## config.mk

```make
export PLATFORM = ihp-sg13g2
export DESIGN_NAME = uart_tx_arbiter
export DESIGN_NICKNAME = d
export VERILOG_FILES = /design/src/rtl/uart_tx_arbiter.sv
export SDC_FILE = /design/constraint.sdc
export NUM_CORES = 1
export LEC_CHECK = 0
export BUFFER_PORTS_ARGS = -buffer_cell sg13g2_buf_2
export CAP_MARGIN = 20
export CORE_ASPECT_RATIO = 0.6
export CORE_MARGIN = 25
export CORE_UTILIZATION = 52
export DETAILED_ROUTE_END_ITERATION = 12
export GPL_TIMING_DRIVEN = 1
export PLACE_DENSITY = 0.8
export SYNTH_ARGS = -nofsm -noshare
export SYNTH_HDL_FRONTEND = slang
export SYNTH_SLANG_ARGS = --single-unit
```

## constraint.sdc

```tcl
create_clock -name clk -period 1.26 [get_ports clk]
set_clock_uncertainty 0.2 [all_clocks]
set_input_delay 0.126 -clock clk [delete_from_list [all_inputs] [get_ports clk]]
set_output_delay 0.126 -clock clk [all_outputs]
set_load 0.1 [all_outputs]
```

## src/rtl/uart_tx_arbiter.sv

```systemverilog
// uart_tx_arbiter: two-requester front end for a byte-wide UART transmitter.
// Each grant sends one 16-bit frame as two bytes, high byte first. A per-byte
// timer aborts the frame if the transmitter never reports done, and ties
// between requesters are broken in favour of whoever was not served last.
module uart_tx_arbiter #(
  parameter int TIMEOUT_CYCLES = 60000
) (
  input  logic        clk,
  input  logic        rst_n,
  input  logic        req0,
  input  logic [15:0] data0,
  input  logic        req1,
  input  logic [15:0] data1,
  output logic        ack0,
  output logic        ack1,
  output logic        err0,
  output logic        err1,
  output logic        tx_start,
  output logic [7:0]  tx_data,
  input  logic        tx_done,
  output logic        busy,
  output logic        owner
);

  localparam int TIMER_W = $clog2(TIMEOUT_CYCLES + 1);
  localparam logic [TIMER_W-1:0] TIMER_LAST = TIMER_W'(TIMEOUT_CYCLES - 1);

  typedef enum logic [2:0] {
    IDLE,
    START0,
    WAIT0,
    START1,
    WAIT1,
    FINISH
  } state_t;

  state_t             r_state;
  logic [15:0]        r_buffer;
  logic [TIMER_W-1:0] r_timer;
  logic               r_owner;
  logic               r_lastGrant;
  logic               r_busy;
  logic               r_txStart;
  logic [7:0]         r_txData;
  logic               r_ack0;
  logic               r_ack1;
  logic               r_err0;
  logic               r_err1;

  logic               w_anyReq;
  logic               w_grantSel;
  logic [15:0]        w_grantData;
  logic               w_timerLast;

  // Choose the winner: a lone requester wins, a tie goes to the one not served last
  always_comb begin
    w_anyReq    = req0 | req1;
    w_grantSel  = (req0 && req1) ? ~r_lastGrant : req1;
    w_grantData = w_grantSel ? data1 : data0;
    w_timerLast = (r_timer == TIMER_LAST);
  end

  // Frame sequencer: grant, two start/wait byte phases, then a one-cycle result pulse
  always_ff @(posedge clk) begin
    if (!rst_n) begin
      r_state     <= IDLE;
      r_buffer    <= '0;
      r_timer     <= '0;
      r_owner     <= 1'b0;
      r_lastGrant <= 1'b1;
      r_busy      <= 1'b0;
      r_txStart   <= 1'b0;
      r_txData    <= '0;
      r_ack0      <= 1'b0;
      r_ack1      <= 1'b0;
      r_err0      <= 1'b0;
      r_err1      <= 1'b0;
    end else begin
      r_txStart <= 1'b0;
      r_ack0    <= 1'b0;
      r_ack1    <= 1'b0;
      r_err0    <= 1'b0;
      r_err1    <= 1'b0;
      case (r_state)
        IDLE: begin
          if (w_anyReq) begin
            r_owner   <= w_grantSel;
            r_buffer  <= w_grantData;
            r_busy    <= 1'b1;
            r_txStart <= 1'b1;
            r_txData  <= w_grantData[15:8];
            r_timer   <= '0;
            r_state   <= START0;
          end
        end
        START0: begin
          r_timer <= '0;
          r_state <= WAIT0;
        end
        WAIT0: begin
          if (tx_done) begin
            r_txStart <= 1'b1;
            r_txData  <= r_buffer[7:0];
            r_timer   <= '0;
            r_state   <= START1;
          end else if (w_timerLast) begin
            r_err0  <= ~r_owner;
            r_err1  <= r_owner;
            r_state <= FINISH;
          end else begin
            r_timer <= r_timer + 1'b1;
          end
        end
        START1: begin
          r_timer <= '0;
          r_state <= WAIT1;
        end
        WAIT1: begin
          if (tx_done) begin
            r_ack0  <= ~r_owner;
            r_ack1  <= r_owner;
            r_state <= FINISH;
          end else if (w_timerLast) begin
            r_err0  <= ~r_owner;
            r_err1  <= r_owner;
            r_state <= FINISH;
          end else begin
            r_timer <= r_timer + 1'b1;
          end
        end
        FINISH: begin
          r_lastGrant <= r_owner;
          r_busy      <= 1'b0;
          r_state     <= IDLE;
        end
        default: begin
          r_busy  <= 1'b0;
          r_state <= IDLE;
        end
      endcase
    end
  end

  assign ack0     = r_ack0;
  assign ack1     = r_ack1;
  assign err0     = r_err0;
  assign err1     = r_err1;
  assign tx_start = r_txStart;
  assign tx_data  = r_txData;
  assign busy     = r_busy;
  assign owner    = r_owner;

endmodule
```

## ihp-sg13g2_excerpts/config.mk

```make
# From ihp-sg13g2/config.mk (excerpt)
# A value set with ?= is a default, which the design's own settings replace.
export DONT_USE_CELLS += \
sg13g2_lgcp_1 \
sg13g2_sighold \
sg13g2_slgcp_1 \
sg13g2_dfrbp_2
export MIN_ROUTING_LAYER    ?= Metal2
export MAX_ROUTING_LAYER    ?= Metal5
```

## ihp-sg13g2_excerpts/tech.lef

```lef
# From ihp-sg13g2/lef/sg13g2_tech.lef (excerpt)
LAYER Metal2
  TYPE ROUTING ;
  DIRECTION VERTICAL ;
  PITCH 0.48 ;
  WIDTH 0.20 ;
END Metal2
LAYER Metal3
  TYPE ROUTING ;
  DIRECTION HORIZONTAL ;
  PITCH 0.42 ;
  WIDTH 0.20 ;
END Metal3
LAYER Metal4
  TYPE ROUTING ;
  DIRECTION VERTICAL ;
  PITCH 0.48 ;
  WIDTH 0.20 ;
END Metal4
LAYER Metal5
  TYPE ROUTING ;
  DIRECTION HORIZONTAL ;
  PITCH 0.42 ;
  WIDTH 0.20 ;
END Metal5
# From ihp-sg13g2/lef/sg13g2_stdcell.lef (excerpt)
SITE CoreSite
  CLASS CORE ;
  SIZE 0.48 BY 3.78 ;
END CoreSite
```

## ihp-sg13g2_excerpts/setRC.tcl

```tcl
# From ihp-sg13g2/setRC.tcl (excerpt)
# Resistance in kohm and capacitance in pF, per um of wire. Final timing uses extracted values instead.
set_layer_rc -layer Metal2 -resistance 2.53519E-03 -capacitance 1.69121E-04
set_layer_rc -layer Metal3 -resistance 1.54329E-03 -capacitance 1.82832E-04
set_layer_rc -layer Metal4 -resistance 6.31424E-04 -capacitance 1.66454E-04
set_layer_rc -layer Metal5 -resistance 6.84051E-04 -capacitance 8.57431E-05
set_wire_rc -signal -resistance 2.07259E-03 -capacitance 1.73072E-04
set_wire_rc -clock -resistance 2.48603E-03 -capacitance 1.44812E-04
```

## ihp-sg13g2_excerpts/cells.lib

```liberty
/* An excerpt, not the whole library; the values are those that the flow read. Cells: for some kinds
   of gate, the type with the most instances after synthesis (run 1). It also covers part of the
   worst setup path after layout (run 1). Delay tables are given for some arcs of that path. Of an
   arc's conditions, only those that set its delay on the path are kept. Everything else is left
   out. */
/* ihp-sg13g2/lib/sg13g2_stdcell_typ_1p20V_25C.lib */
library (sg13g2_stdcell_typ_1p20V_25C) {
  delay_model : table_lookup;
  capacitive_load_unit (1,pf);
  leakage_power_unit : "1pW";
  time_unit : "1ns";
  voltage_unit : "1V";
  nom_temperature : 25;
  nom_voltage : 1.2;
  operating_conditions (sg13g2_stdcell_typ_1p20V_25C) {
    process : 1;
    temperature : 25;
    voltage : 1.2;
  }
  lu_table_template (TIMING_DELAY_7x7ds1) {
    variable_1 : input_net_transition;
    variable_2 : total_output_net_capacitance;
  }
  cell (sg13g2_a21oi_1) {
    area : 9.072;
    cell_leakage_power : 114.477;
    pin (Y) {
      direction : "output";
      function : "!((A1*A2)+B1)";
    }
    pin (A1) {
      direction : "input";
      capacitance : 0.00301392;
    }
    pin (A2) {
      direction : "input";
      capacitance : 0.00304949;
    }
    pin (B1) {
      direction : "input";
      capacitance : 0.00287829;
    }
  }
  cell (sg13g2_dfrbpq_1) {
    area : 48.9888;
    cell_leakage_power : 510.516;
    pin (Q) {
      direction : "output";
      function : "IQ";
    }
    pin (CLK) {
      direction : "input";
      capacitance : 0.00276968;
    }
    pin (D) {
      direction : "input";
      capacitance : 0.00141962;
    }
    pin (RESET_B) {
      direction : "input";
      capacitance : 0.00508666;
    }
    ff (IQ,IQN) {
      clear : "RESET_B'";
      clocked_on : "CLK";
      next_state : "D";
    }
  }
  cell (sg13g2_inv_1) {
    area : 5.4432;
    cell_leakage_power : 63.0032;
    pin (Y) {
      direction : "output";
      function : "!(A)";
    }
    pin (A) {
      direction : "input";
      capacitance : 0.00286745;
    }
  }
  cell (sg13g2_nand3_1) {
    area : 9.072;
    cell_leakage_power : 87.1848;
    pin (Y) {
      direction : "output";
      function : "!(A*B*C)";
    }
    pin (A) {
      direction : "input";
      capacitance : 0.00287977;
    }
    pin (B) {
      direction : "input";
      capacitance : 0.00300949;
    }
    pin (C) {
      direction : "input";
      capacitance : 0.00297917;
    }
  }
  cell (sg13g2_nand4_1) {
    area : 10.8864;
    pin (Y) {
      direction : "output";
      function : "!(A*B*C*D)";
      timing () {
        related_pin : "C";
        timing_sense : negative_unate;
        timing_type : combinational;
        cell_fall (TIMING_DELAY_7x7ds1) {
          index_1 ("0.0186, 0.0966, 0.174, 0.3294, 0.6408, 1.263, 2.5074");
          index_2 ("0.001, 0.0234, 0.039, 0.0648, 0.108, 0.18, 0.3");
          values ( \
            "0.0791897, 0.257114, 0.379621, 0.581898, 0.920276, 1.48483, 2.42468", \
            "0.10484, 0.287102, 0.410026, 0.612881, 0.951772, 1.51633, 2.45636", \
            "0.122763, 0.31317, 0.436788, 0.639716, 0.978718, 1.5433, 2.48382", \
            "0.149237, 0.359991, 0.487556, 0.692292, 1.03187, 1.59691, 2.53813", \
            "0.184844, 0.43981, 0.57861, 0.793643, 1.13878, 1.70466, 2.64554", \
            "0.231357, 0.56474, 0.728882, 0.968928, 1.3381, 1.91894, 2.86522", \
            "0.305536, 0.750595, 0.96008, 1.24848, 1.67121, 2.30329, 3.28792" \
          );
        }
      }
    }
    pin (A) {
      direction : "input";
      capacitance : 0.00287103;
    }
    pin (B) {
      direction : "input";
      capacitance : 0.00301034;
    }
    pin (C) {
      direction : "input";
      capacitance : 0.00302907;
    }
    pin (D) {
      direction : "input";
      capacitance : 0.00299934;
    }
  }
  cell (sg13g2_o21ai_1) {
    area : 9.072;
    cell_leakage_power : 126.64;
    pin (Y) {
      direction : "output";
      function : "!((A1+A2)*B1)";
      timing () {
        related_pin : "B1";
        timing_sense : negative_unate;
        timing_type : combinational;
        when : "(!A1 * A2)";
        cell_rise (TIMING_DELAY_7x7ds1) {
          index_1 ("0.0186, 0.0966, 0.174, 0.3294, 0.6408, 1.263, 2.5074");
          index_2 ("0.001, 0.0234, 0.039, 0.0648, 0.108, 0.18, 0.3");
          values ( \
            "0.0262113, 0.103863, 0.156151, 0.242507, 0.386914, 0.627693, 1.0289", \
            "0.049992, 0.147256, 0.200681, 0.287231, 0.43188, 0.672791, 1.0747", \
            "0.0625123, 0.18345, 0.241251, 0.329751, 0.474512, 0.715363, 1.11694", \
            "0.0802571, 0.241576, 0.311932, 0.411152, 0.56194, 0.803997, 1.20556", \
            "0.103777, 0.328262, 0.421662, 0.547293, 0.722422, 0.979961, 1.38616", \
            "0.13537, 0.446501, 0.576663, 0.744918, 0.972709, 1.28196, 1.72688", \
            "0.176977, 0.604649, 0.788552, 1.02673, 1.33513, 1.7471, 2.29607" \
          );
        }
      }
    }
    pin (A1) {
      direction : "input";
      capacitance : 0.00337155;
    }
    pin (A2) {
      direction : "input";
      capacitance : 0.0033406;
    }
    pin (B1) {
      direction : "input";
      capacitance : 0.00320963;
    }
  }
}
```

# Word-level counts from Yosys, hierarchy flattened
# Cells that the tools add are included.
# word_totals
ff_bits	43
input_bits	37
output_inout_bits	15
elab_cells	62
# classes
n_eq_ne	9
n_reduce_logical	13
bitwise	7
mux	20
add_sub_neg	1
# op_table
cell	count
16-bit two-way mux	5
16-bit one-hot mux with 4 select lines	1
16-bit by 1-bit adder with 16-bit output, second input constant	1
16-bit equality test, second input constant	1
8-bit two-way mux	2
8-bit one-hot mux with 2 select lines	1
3-bit one-hot mux with 5 select lines	1
3-bit two-way mux	4
3-bit AND reduction	3
4-bit OR reduction	2
3-bit by 2-bit equality test with 1-bit output, second input constant	2
3-bit equality test, second input constant	2
2-bit != test, second input constant	3
1-bit inverter	6
1-bit two-way mux	4
1-bit one-hot mux with 2 select lines	2
2-bit AND reduction	2
4-bit nonzero test	1
2-bit OR reduction	2
3-bit by 1-bit equality test with 1-bit output, second input constant	1
3-bit zero test	1
2-bit nonzero test	1
1-bit logical AND	1
1-bit OR	1

# Depth between registers and ports, before layout
# Gate-level depths: netlist (run 1).
# depth
word_depth	5
ltp_mapped	7
ltp_nobuf	4

# Worst setup path after synthesis (run 1)
# Ideal clock, no wire load.
# synth_path
kind	flip-flop to flip-flop
start	register r_timer[0]
end	register r_state[2]
stages_incl_launch_ff	7
period_less_slack_ps	1224
slack_ps	36
setup_ps	126
required_time_ps	934
n_path_buf	2
arrival_time_ps	897
path_cell_list	dfrbpq_1 > and4_1 > buf_4 > and4_1 > buf_2 > nand4_1 > a21oi_1
# synth_via
elab_chain_cells	4
elab_cells_between_ends	5
cone_classes	1 x eq/ne; 4 x mux
# synth_lines
item	line_no	text
start, declared	39	logic [TIMER_W-1:0] r_timer;
start signal, assigned	111	r_timer <= r_timer + 1'b1;
start signal, assigned	128	r_timer <= r_timer + 1'b1;
16-bit equality test *	60	w_timerLast = (r_timer == TIMER_LAST);
3-bit two-way mux *	-	
3-bit two-way mux, on equally long branches	-	
3-bit one-hot mux with 5 select lines *	-	
end signal, assigned	66	r_state <= IDLE;
end signal, assigned	93	r_state <= START0;
end signal, assigned	98	r_state <= WAIT0;
end, declared	37	state_t r_state;
# Mark *: on every way between the ends. The rest lies on a longest branch, timed or not.
# A chain may end at the register's enable or synchronous reset.

# Worst setup path in the final report (run 1)
# layout_path
start	register r_state[1]
end	register r_timer[9]
# layout_via
elab_chain_cells	4
elab_cells_between_ends	11
cone_classes	6 x eq/ne; 1 x mux; 4 x reduce/logical
# layout_lines
item	line_no	text
3-bit by 2-bit equality test with 1-bit output / 3-bit by 1-bit equality test with 1-bit output (equally long branches)	84	case (r_state)
2-bit OR reduction (no line)	-	
4-bit nonzero test (no line)	-	
3-bit AND reduction (no line)	-	
# Several ways; a longest one is shown, not always the timed one.

# The excerpt's cells in the synthesized netlist (run 1)
# synth_cell_usage
cell	count	area_um2
dfrbpq_1	43	2106.5
a21oi_1	30	272.2
nand3_1	30	272.2
inv_1	27	147.0
o21ai_1	24	217.7
nand4_1	12	130.6
types not in the excerpt (27)	182	1852.2
all cells	348	4998.4

# Worst setup path after layout (run 1), arc by arc
# With extracted wires. A load is pins plus wire; the timer also models wire resistance, so a delay can differ from the table's value at that load.
# layout_launch
kind	flip-flop to flip-flop
launch_clock_arrival_ns	0.2370
# layout_arcs
cell	pins	edges	wire_delay_in_ns	in_slew_ns	fanout	output_load_pF	cell_delay_ns	t_out_ns
dfrbpq_2	CLK to Q	rise to fall	0.0000	0.0468	4	0.0239	0.2114	0.4484
buf_1	A to X	fall to fall	0.0002	0.0491	1	0.0088	0.0850	0.5336
xnor2_1	A to Y	fall to fall	0.0001	0.0368	2	0.0158	0.1435	0.6772
nor3_2	B to Y	fall to rise	0.0002	0.1104	3	0.0269	0.2110	0.8883
buf_8	A to X	rise to rise	0.0007	0.2003	7	0.0376	0.1392	1.0283
nand4_1	C to Y	rise to fall	0.0002	0.0390	1	0.0061	0.1266	1.1551
o21ai_1	B1 to Y	fall to rise	0.0001	0.1083	1	0.0046	0.0682	1.2234
# layout_path_end
arrival_time_ns	1.2234
required_time_ns	1.1705
slack_ns	-0.0529

==> results.py, run 1 <==
metrics = {
    "run_status": {
        "status": "finished with violations",
        "violations": "negative setup slack",
    },
    "routing": {
        "wl_metal2_um": 6760,
        "wl_per_cell_um": 27.1,
        "vias_per_cell": 6.32,
        "ant_nets": 0,
        "drtIter0Drc": 327,
        "route.metal4.wl_um": 1420,
        "dr.pass1.iters": 5,
        "wl_um": 15100,
        "drc": 0,
        "vias": 3529,
        "dr_wl_metal3_um": 6770,
    },
    "critical_path": {
        "setup.worst_path.end_class": "flop",
        "cp_slowest_cell": "dfrbpq_2",
        "critPathMaxFanout": 7,
        "critPathArrivalTime_ns": 1.22,
        "path_buf_inv": 2,
        "cp-start-kind": "flop",
        "cp_top_family": "simple AND/OR/NAND/NOR gates",
        "rrSetupSlack_ns": -0.05,
        "cp.required_ns": 1.17,
        "crit_type": "reg -> reg",
        "path_cells": "buf_1 > xnor2_1 > nor3_2 > buf_8 > nand4_1 > o21ai_1",
        "cp_slowest_stage_delay_ns": 0.21,
    },
    "global_routing": {
        "grt_pass1_wl_um": 20400,
        "grt_pass1_vias": 3335,
        "grt_max_degree": 9,
        "antenna_found_initial": 0,
        "grt_use_total_pct": 8.04,
        "grt.overflow.total": 0,
    },
    "power_and_ir_drop": {
        "power.total_mw": 3.61,
        "leakagePower_nw": 171,
        "power_density_nw_per_um2": 495,
        "ir_worst_vdd_mv": 8.13,
    },
    "timing": {
        "drv_fanout": 0,
        "final_max_slew_viol_count": 0,
        "slew_headroom_pct": 90.1,
        "max_freq_mhz": 762,
        "fin_crit_sh_pct": 104,
        "setup_viol": 13,
        "period_minus_slack_ns": 1.31,
        "worst_slew_pin_slew_ns": 0.248,
        "rsz0062_at_grt": "yes",
        "setup_ws_ns": -0.0529,
        "hold_viol": 0,
        "whs_ns": 0.00454,
    },
    "cells_and_area": {
        "drive_gt1_share_pct": 23.8,
        "stdcell_area_um2": 7300,
        "final_util_pct": 80.8,
        "area_growth_pct": 46.0,
        "seq_area_um2": 2130,
        "diodes": 0,
        "multiInputGateArea_um2": 2590,
        "nets": 592,
        "nFillCells": 329,
        "instances_no_fill": 558,
    },
    "placed_design": {
        "gp_congestion": 0.512,
        "dp_hpwl_um": 9390,
        "place_inst": 491,
        "portBuffers": 51,
        "place_area_um2": 6190,
    },
    "clock_tree": {
        "clockBufferDepth": 2,
        "htreeDepth": 3,
        "cts_tree": "built",
        "cts.sinks": 43,
        "cts_buffers": 9,
        "clock_latency_ns": 0.24,
        "clk_pin_slew_worst_paths_ns": 0.05,
        "cts_root_buf": "buf_4",
    },
    "synthesis": {
        "ys_ff_latch": 43,
        "synth_area_per_cell_um2": 14.4,
        "synth_warnings": 1,
        "synthDistinctLibCells": 33,
        "yosysSeqAreaShare_pct": 42.1,
        "synth_area_leader_cell": "dfrbpq_1",
        "synth-main-ff-cell": "dfrbpq_1",
        "synth.top_cell.area_share_pct": 42.1,
        "synth_area_um2": 5000,
        "yosys-top-cells-area": "dfrbpq_1 42%, a21oi_1 5.4%, nand3_1 5.4%",
        "syn_inst": 348,
    },
    "min_path": {
        "hold_path.class": "in -> reg",
    },
    "floorplan": {
        "fp.dieW_um": 177,
        "tap-cell-count": 0,
        "die_y_um": 126,
        "die-area_um2": 22200,
        "coreArea_um2": 9030,
        "fp-row-count": 19,
        "initial_utilization_pct": 55.3,
        "io_pins": 52,
    },
    "flow_run": {
        "drv_cap": 0,
    },
}
[sequential cells by signal (all words and copies together) (netlist names), 3 cells and up]
name	cells
tx_data	8
r_buffer	8
r_timer	16
r_state	3
[placed cells by master (no fill, tap or decap), types with 11 or more instances in the layout]
master and n:
nand3_1 30, buf_4 15, dfrbpq_1 32, dfrbpq_2 11, a221oi_1 14, nor2_1 21
nor3_1 17, nand4_1 12, a21oi_1 28, nand2_1 18, inv_1 30, o21ai_1 24
buf_1 62, tiehi 43, buf_8 11, dlygate4sd3_1 32, buf_2 71
[metal layers]
| layer | share of wire (%) | up-vias | track usage, % |
|---|---|---|---|
| Metal1 | - | 1657 | - |
| Metal5 | 0.99 | - | 0 |
| Metal4 | 9.4 | 19 | 0.324 |
| Metal3 | 45 | 266 | 14.3 |
| Metal2 | 45 | 1587 | 17.9 |
[tightest hold or removal path, delay by kind of cell]
kind,cells,cell delay [ns]
simple gates,3,0.22
buf+inv,1,0.06
[what timing repair did]
item / in CTS / in global routing
resized for setup: 13 / 43
cloned: 0 / 0
endpoints found under the setup margin: 21 / 35
endpoints found under the hold margin: 21 / 1
pin swaps: 4 / 32
hold buffers: 31 / 1
setup buffers: 3 / 19
[synthesized netlist by cell type, types with 5 or more instances]
cell type,n
inv_1,27
and3_1,11
buf_1,15
nor2b_1,6
a221oi_1,14
nand3b_1,9
and2_1,5
dfrbpq_1,43
nor2_1,22
nand3_1,30
nor3_1,23
a21oi_1,30
nand4_1,12
nand2b_1,11
nand2_1,18
buf_2,9
o21ai_1,24
a22oi_1,7
nor4_1,7
[power breakdown]
part / internal, mW / switching (mW) / total, mW
Sequential: 1.98 / 0.0541 / 2.04
Clock: 0.275 / 0.345 / 0.620
Combinational: 0.379 / 0.574 / 0.954
[worst paths after layout]
path / from / endpoint / cells past startpoint
worst min register to register: tx_data[7] / tx_data[7] / 2
worst min-delay path: data1[4] / r_buffer[4] / 4
worst max register to register: r_state[1] / r_timer[9] / 6
worst max-delay path: r_state[1] / r_timer[9] / 6
[logic make-up after synthesis]
family                    after synthesis  share of synthesized area (%)
buffers and inverters                  55                           8.28
other                                   1                          0.145
xor gates and xnor gates                2                          0.581
and+or+nand+nor                       170                           33.0
AOI/OAI and AO/OA                      77                           15.9
DFF                                    43                           42.1
[layout make-up]
type	count	share of cell area (%)
Sequential cell	43	29.1
Clock inverter	5	0.373
Inverter	27	2.06
Clock buffer	9	1.79
Tie cell	43	4.28
Multi-Input combinational cell	249	35.5
Timing Repair Buffer	182	26.9
[through the flow]
stage          TNS [ns]  setup WS, ns
2_1_floorplan         0        0.0364
3_3_place_gp    -0.0262       -0.0262
3_5_place_dp     -0.368       -0.0410
4_1_cts               0       0.00553
5_1_grt           -1.63        -0.121
6_report         -0.300       -0.0529
Note: power is estimated with default switching activity, not from simulation.
==> run 2: changes to the inputs <==
==> config.mk (replaced) <==
export PLATFORM = ihp-sg13g2
export DESIGN_NAME = uart_tx_arbiter
export DESIGN_NICKNAME = d
export VERILOG_FILES = /design/src/rtl/uart_tx_arbiter.sv
export SDC_FILE = /design/constraint.sdc
export NUM_CORES = 1
export LEC_CHECK = 0
export CAP_MARGIN = 20
export CORE_ASPECT_RATIO = 0.6
export CORE_MARGIN = 25
export CORE_UTILIZATION = 55
export DETAILED_ROUTE_END_ITERATION = 12
export DONT_BUFFER_PORTS = 1
export GPL_TIMING_DRIVEN = 1
export PLACE_DENSITY = 0.74
export SYNTH_ARGS = -nofsm -noshare
export SYNTH_HDL_FRONTEND = slang
export SYNTH_SLANG_ARGS = --single-unit
==> constraint.sdc (replaced) <==
create_clock -name clk -period 1.35 [get_ports clk]
set_clock_uncertainty 0.2 [all_clocks]
set_input_delay 0.135 -clock clk [delete_from_list [all_inputs] [get_ports clk]]
set_output_delay 0.135 -clock clk [all_outputs]
set_load 0.1 [all_outputs]
==> results.py, run 2 (synthesis gave the netlist of run 1 again) <==
metrics = {
    "floorplan": {
        "die_y_um": 124,
        "initial_utilization_pct": 56.9,
        "coreArea_um2": 8790,
        "fp.dieW_um": 173,
        "fp-row-count": 19,
        "tap-cell-count": 0,
        "die-area_um2": 21400,
        "io_pins": 52,
    },
    "critical_path": {
        "cp_slowest_cell": "or4_1",
        "cp-start-kind": "flop",
        "path_cells": "or4_1 > a22oi_1 > buf_2 > inv_1 > a221oi_1",
        "critPathMaxFanout": 5,
        "critPathArrivalTime_ns": 1.19,
        "cp_top_family": "compound AO/OA/AOI/OAI gates",
        "reg2reg_depth": 5,
        "path_depth": 5,
        "crit_type": "reg -> reg",
        "setup.worst_path.end_class": "flop",
        "cp_slowest_stage_delay_ns": 0.25,
        "path_buf_inv": 2,
        "cp.required_ns": 1.22,
    },
    "cells_and_area": {
        "final_common_cell": "buf_1",
        "largest_reg_flops": 16,
        "final_util_pct": 71.7,
        "top_register": "r_timer",
        "nets": 510,
        "final_cell_mix": "58 x buf_1, 43 x tiehi, 37 x dfrbpq_1",
        "area_growth_pct": 26.1,
        "instances_no_fill": 476,
        "diodes": 0,
        "drive_gt1_share_pct": 10.9,
    },
    "clock_tree": {
        "htreeDepth": 3,
        "cts.sinks": 43,
        "cts_tree": "built",
        "clk_pin_slew_worst_paths_ns": 0.05,
        "clock_latency_ns": 0.24,
        "clockBufferDepth": 2,
        "cts_buffers": 9,
        "cts_hold_buf": 23,
        "cts_root_buf": "buf_4",
    },
    "global_routing": {
        "use_metal3_pct": 13.5,
        "metal4_usage_pct": 0,
        "grt_pass1_vias": 2928,
        "grt_max_degree": 31,
        "grt_pass1_wl_um": 18500,
        "busiest_layer": "Metal2",
        "grt_use_total_pct": 7.39,
        "antenna_found_initial": 0,
        "grt.overflow.total": 0,
        "use_metal2_pct": 16.3,
    },
    "timing": {
        "final_max_slew_viol_count": 0,
        "drv_fanout": 0,
        "setup_viol": 0,
        "setup_tns_ns": 0,
        "fin_crit_sh_pct": 97.1,
        "max_freq_mhz": 763,
        "setup_ws_ns": 0.0396,
        "slew_headroom_pct": 82.5,
        "hold_viol": 21,
        "period_minus_slack_ns": 1.31,
        "worst_slew_pin_slew_ns": 0.439,
        "whs_ns": -0.208,
    },
    "min_path": {
        "hold_path.class": "in -> reg",
        "min_path_cells": 1,
    },
    "routing": {
        "dr.pass1.iters": 4,
        "wl_um": 12500,
        "wl_per_cell_um": 26.3,
        "ant_nets": 0,
        "drc": 0,
        "vias": 2906,
        "vias_per_cell": 6.11,
        "drtIter0Drc": 214,
    },
    "run_status": {
        "status": "finished with violations",
        "violations": "negative hold slack",
    },
    "placed_design": {
        "place_inst": 431,
        "pre_cts_ws_ns": -0.0423,
        "dp_hpwl_um": 8970,
        "gp_congestion": 0.511,
        "portBuffers": 0,
    },
    "flow_run": {
        "drv_cap": 0,
    },
    "power_and_ir_drop": {
        "power_density_nw_per_um2": 504,
        "ir_worst_vdd_mv": 5.56,
        "leakagePower_nw": 186,
        "power.total_mw": 3.18,
    },
}
==> run 2: per-stage QoR <==
step | hold WS [ns] | area, µm²
after floorplan | 0.0638 | 5300
after global placement | 0.0375 | 5600
after detailed placement | 0.0404 | 5600
after CTS | -0.208 | 6140
final | -0.208 | 6300
after global routing | -0.218 | 6300
==> run 2: worst paths after layout <==
check                                 from           to  slack (ns)
worst min register to register  tx_data[2]   tx_data[2]        0.09
worst min-delay path                 rst_n  r_lastGrant       -0.21
worst max register to register  r_state[0]   r_timer[4]        0.04
worst max-delay path            r_state[0]   r_timer[4]        0.04
==> run 2: power breakdown <==
part           internal (mW)  switching (mW)
Combinational          0.240           0.462
Sequential              1.85          0.0612
Clock                  0.256           0.309
Total                   2.35           0.832
==> run 2: area by class of cell <==
| class | count | area, µm² |
|---|---|---|
| multi-input cells | 249 | 2550 |
| tie cells | 43 | 312 |
| repair buffers | 100 | 1020 |
| inverters | 27 | 147 |
| clock inverters | 5 | 27.2 |
| fillers | 430 | 2490 |
| flip-flops and latches | 43 | 2120 |
| clock buffers | 9 | 131 |
==> run 2: routing by layer <==
layer / wire length [µm] / share of wire [%]
Metal5: 0 / 0
Metal4: 579 / 4.6
Metal3: 6240 / 50
Metal2: 5690 / 46
==> run 2: what timing repair did <==
action | CTS | global route
pin swaps | 0 | 8
cloned | 0 | 0
endpoints found under the hold margin | 33 | 20
endpoints found under the setup margin | 7 | 35
setup buffers | 0 | 4
resized for setup | 2 | 25
==> run 3: changes to the inputs <==
--- a/config.mk
+++ b/config.mk
@@ -6,13 +6,15 @@
 export NUM_CORES = 1
 export LEC_CHECK = 0
 export CAP_MARGIN = 20
+export CELL_PAD_IN_SITES_DETAIL_PLACEMENT = 0
+export CELL_PAD_IN_SITES_GLOBAL_PLACEMENT = 1
 export CORE_ASPECT_RATIO = 0.6
 export CORE_MARGIN = 25
-export CORE_UTILIZATION = 55
+export CORE_UTILIZATION = 53
 export DETAILED_ROUTE_END_ITERATION = 12
 export DONT_BUFFER_PORTS = 1
 export GPL_TIMING_DRIVEN = 1
-export PLACE_DENSITY = 0.74
+export PLACE_DENSITY = 0.89
 export SYNTH_ARGS = -nofsm -noshare
 export SYNTH_HDL_FRONTEND = slang
 export SYNTH_SLANG_ARGS = --single-unit
==> constraint.sdc (replaced) <==
create_clock -name clk -period 1.7 [get_ports clk]
set_clock_uncertainty 0.2 [all_clocks]
set_input_delay 0.17 -clock clk [delete_from_list [all_inputs] [get_ports clk]]
set_output_delay 0.17 -clock clk [all_outputs]
set_load 0.1 [all_outputs]
==> results.py, run 3 (synthesis gave the netlist of run 1 again) <==
metrics = {
    "floorplan": {
        "io_pins": 52,
        "fp.dieW_um": 175,
        "initial_utilization_pct": 55.8,
        "coreArea_um2": 8960,
        "die-area_um2": 22000,
        "tap-cell-count": 0,
        "die_y_um": 125,
        "fp-row-count": 19,
    },
    "power_and_ir_drop": {
        "power_density_nw_per_um2": 412,
        "p_int_mw": 1.86,
        "pwr-share-comb_pct": 22.1,
        "leakagePower_nw": 208,
        "switching_share_pct": 26.0,
        "share_seq_of_total_power_pct": 60.1,
        "ir_worst_vdd_mv": 6.30,
        "netSwitchingPower_mw": 0.655,
        "clockPowerShare_pct": 17.8,
    },
    "global_routing": {
        "grt_max_degree": 27,
        "grt.overflow.total": 0,
        "grt_pass1_vias": 2976,
        "antenna_found_initial": 0,
        "grt_use_total_pct": 7.56,
        "grt_pass1_wl_um": 19100,
    },
    "critical_path": {
        "crit_type": "reg -> reg",
        "critPathMaxFanout": 6,
        "critPathArrivalTime_ns": 1.50,
        "cp-start-kind": "flop",
        "cp_slowest_stage_delay_ns": 0.43,
        "cp.required_ns": 1.61,
        "path_cells": "nand2_2 > and2_1 > buf_1 > a221oi_1 > dlygate4sd3_1 > o21ai_1",
        "path_buf_inv": 2,
        "cp_top_family": "buffers and inverters",
        "setup.worst_path.end_class": "flop",
        "cp_slowest_cell": "dlygate4sd3_1",
    },
    "clock_tree": {
        "htreeDepth": 3,
        "clockBufferDepth": 2,
        "cts_setup_buffers": 0,
        "clk_pin_slew_worst_paths_ns": 0.05,
        "cts_root_buf": "buf_4",
        "clock_latency_ns": 0.24,
        "cts_tree": "built",
        "cts_buffers": 9,
        "cts.sinks": 43,
    },
    "timing": {
        "hold_viol": 0,
        "worst_slew_pin_slew_ns": 0.437,
        "setup_ws_ns": 0.107,
        "setup_viol": 0,
        "setup_tns_ns": 0,
        "whs_ns": 0.0198,
        "drv_fanout": 0,
        "period_minus_slack_ns": 1.59,
        "rsz0062_at_grt": "no",
        "fin_crit_sh_pct": 93.7,
        "slew_headroom_pct": 82.6,
        "final_max_slew_viol_count": 0,
        "max_freq_mhz": 628,
    },
    "placed_design": {
        "place_inst": 399,
        "dp_hpwl_um": 8660,
        "pre_cts_ws_ns": 0.230,
        "portBuffers": 0,
        "gp_congestion": 0.523,
    },
    "cells_and_area": {
        "final_cell_mix": "43 x dfrbpq_1, 43 x tiehi, 38 x buf_1",
        "instances_no_fill": 456,
        "drive_gt1_share_pct": 4.39,
        "area_growth_pct": 22.4,
        "diodes": 0,
        "top_register": "r_timer",
        "nets": 490,
        "largest_reg_flops": 16,
    },
    "routing": {
        "wl_um": 12400,
        "vias_per_cell": 6.34,
        "drtIter0Drc": 196,
        "dr_wl_metal3_um": 6380,
        "wl_metal2_um": 5500,
        "route.metal4.wl_um": 356,
        "drc": 0,
        "dr.pass1.iters": 4,
        "wl_per_cell_um": 27.1,
        "ant_nets": 0,
        "vias": 2893,
    },
    "min_path": {
        "hold_path.class": "in -> reg",
    },
    "flow_run": {
        "drv_cap": 0,
    },
    "run_status": {
        "status": "finished clean",
    },
}
==> run 3: worst min-delay path, delay by kind of cell <==
family           cells  cell delay, ns
AND/OR/NAND/NOR      3            0.26
==> run 3: metrics by stage <==
step                      utilization, %  power (mW)  cell area [µm²]
after detailed placement            59.2        1.98             5310
after global placement              59.2        1.97             5310
final                               68.2        2.52             6120
after CTS                           67.6        2.50             6050
after global routing                68.2        2.62             6120
after floorplan                        -        1.90             5300
==> run 3: layout make-up <==
type | instances | area [µm²]
Sequential cell | 43 | 2110
Multi-Input combinational cell | 249 | 2470
Clock inverter | 5 | 27.2
Fill cell | 448 | 2850
Timing Repair Buffer | 80 | 918
Tie cell | 43 | 312
Inverter | 27 | 147
Clock buffer | 9 | 131
==> run 3: power by group through the flow <==
stage               combinational [mW]  clock [mW]  sequential (mW)
detailed placement               0.447           0             1.53
finish                           0.556       0.447             1.51
global placement                 0.442           0             1.53
global route                     0.599       0.499             1.52
CTS                              0.533       0.458             1.51
floorplan                        0.262           0             1.64
==> run 3: what timing repair did <==
| item | CTS | global route |
|---|---|---|
| setup endpoints to repair | 0 | 7 |
| resized for setup | 0 | 5 |
| endpoints found under the hold margin | 28 | 0 |
| hold buffers | 36 | 0 |
==> run 3: path summary, 6_finish.rpt <==
kind	start	to	slack, ns	cells after the start
min	data1[0]	r_buffer[0]	0.02	3
max reg2reg	r_lastGrant	tx_data[3]	0.11	6
max	r_lastGrant	tx_data[3]	0.11	6
min reg2reg	tx_data[2]	tx_data[2]	0.09	2
==> run 3: routing by layer <==
| metal | GRT usage, % | up-vias | share of wire, % |
|---|---|---|---|
| Metal5 | 0.128 | - | 0.97 |
| Metal4 | 0.0204 | 15 | 2.9 |
| Metal3 | 14.3 | 85 | 52 |
| Metal2 | 15.9 | 1340 | 44 |
| Metal1 | - | 1453 | - |
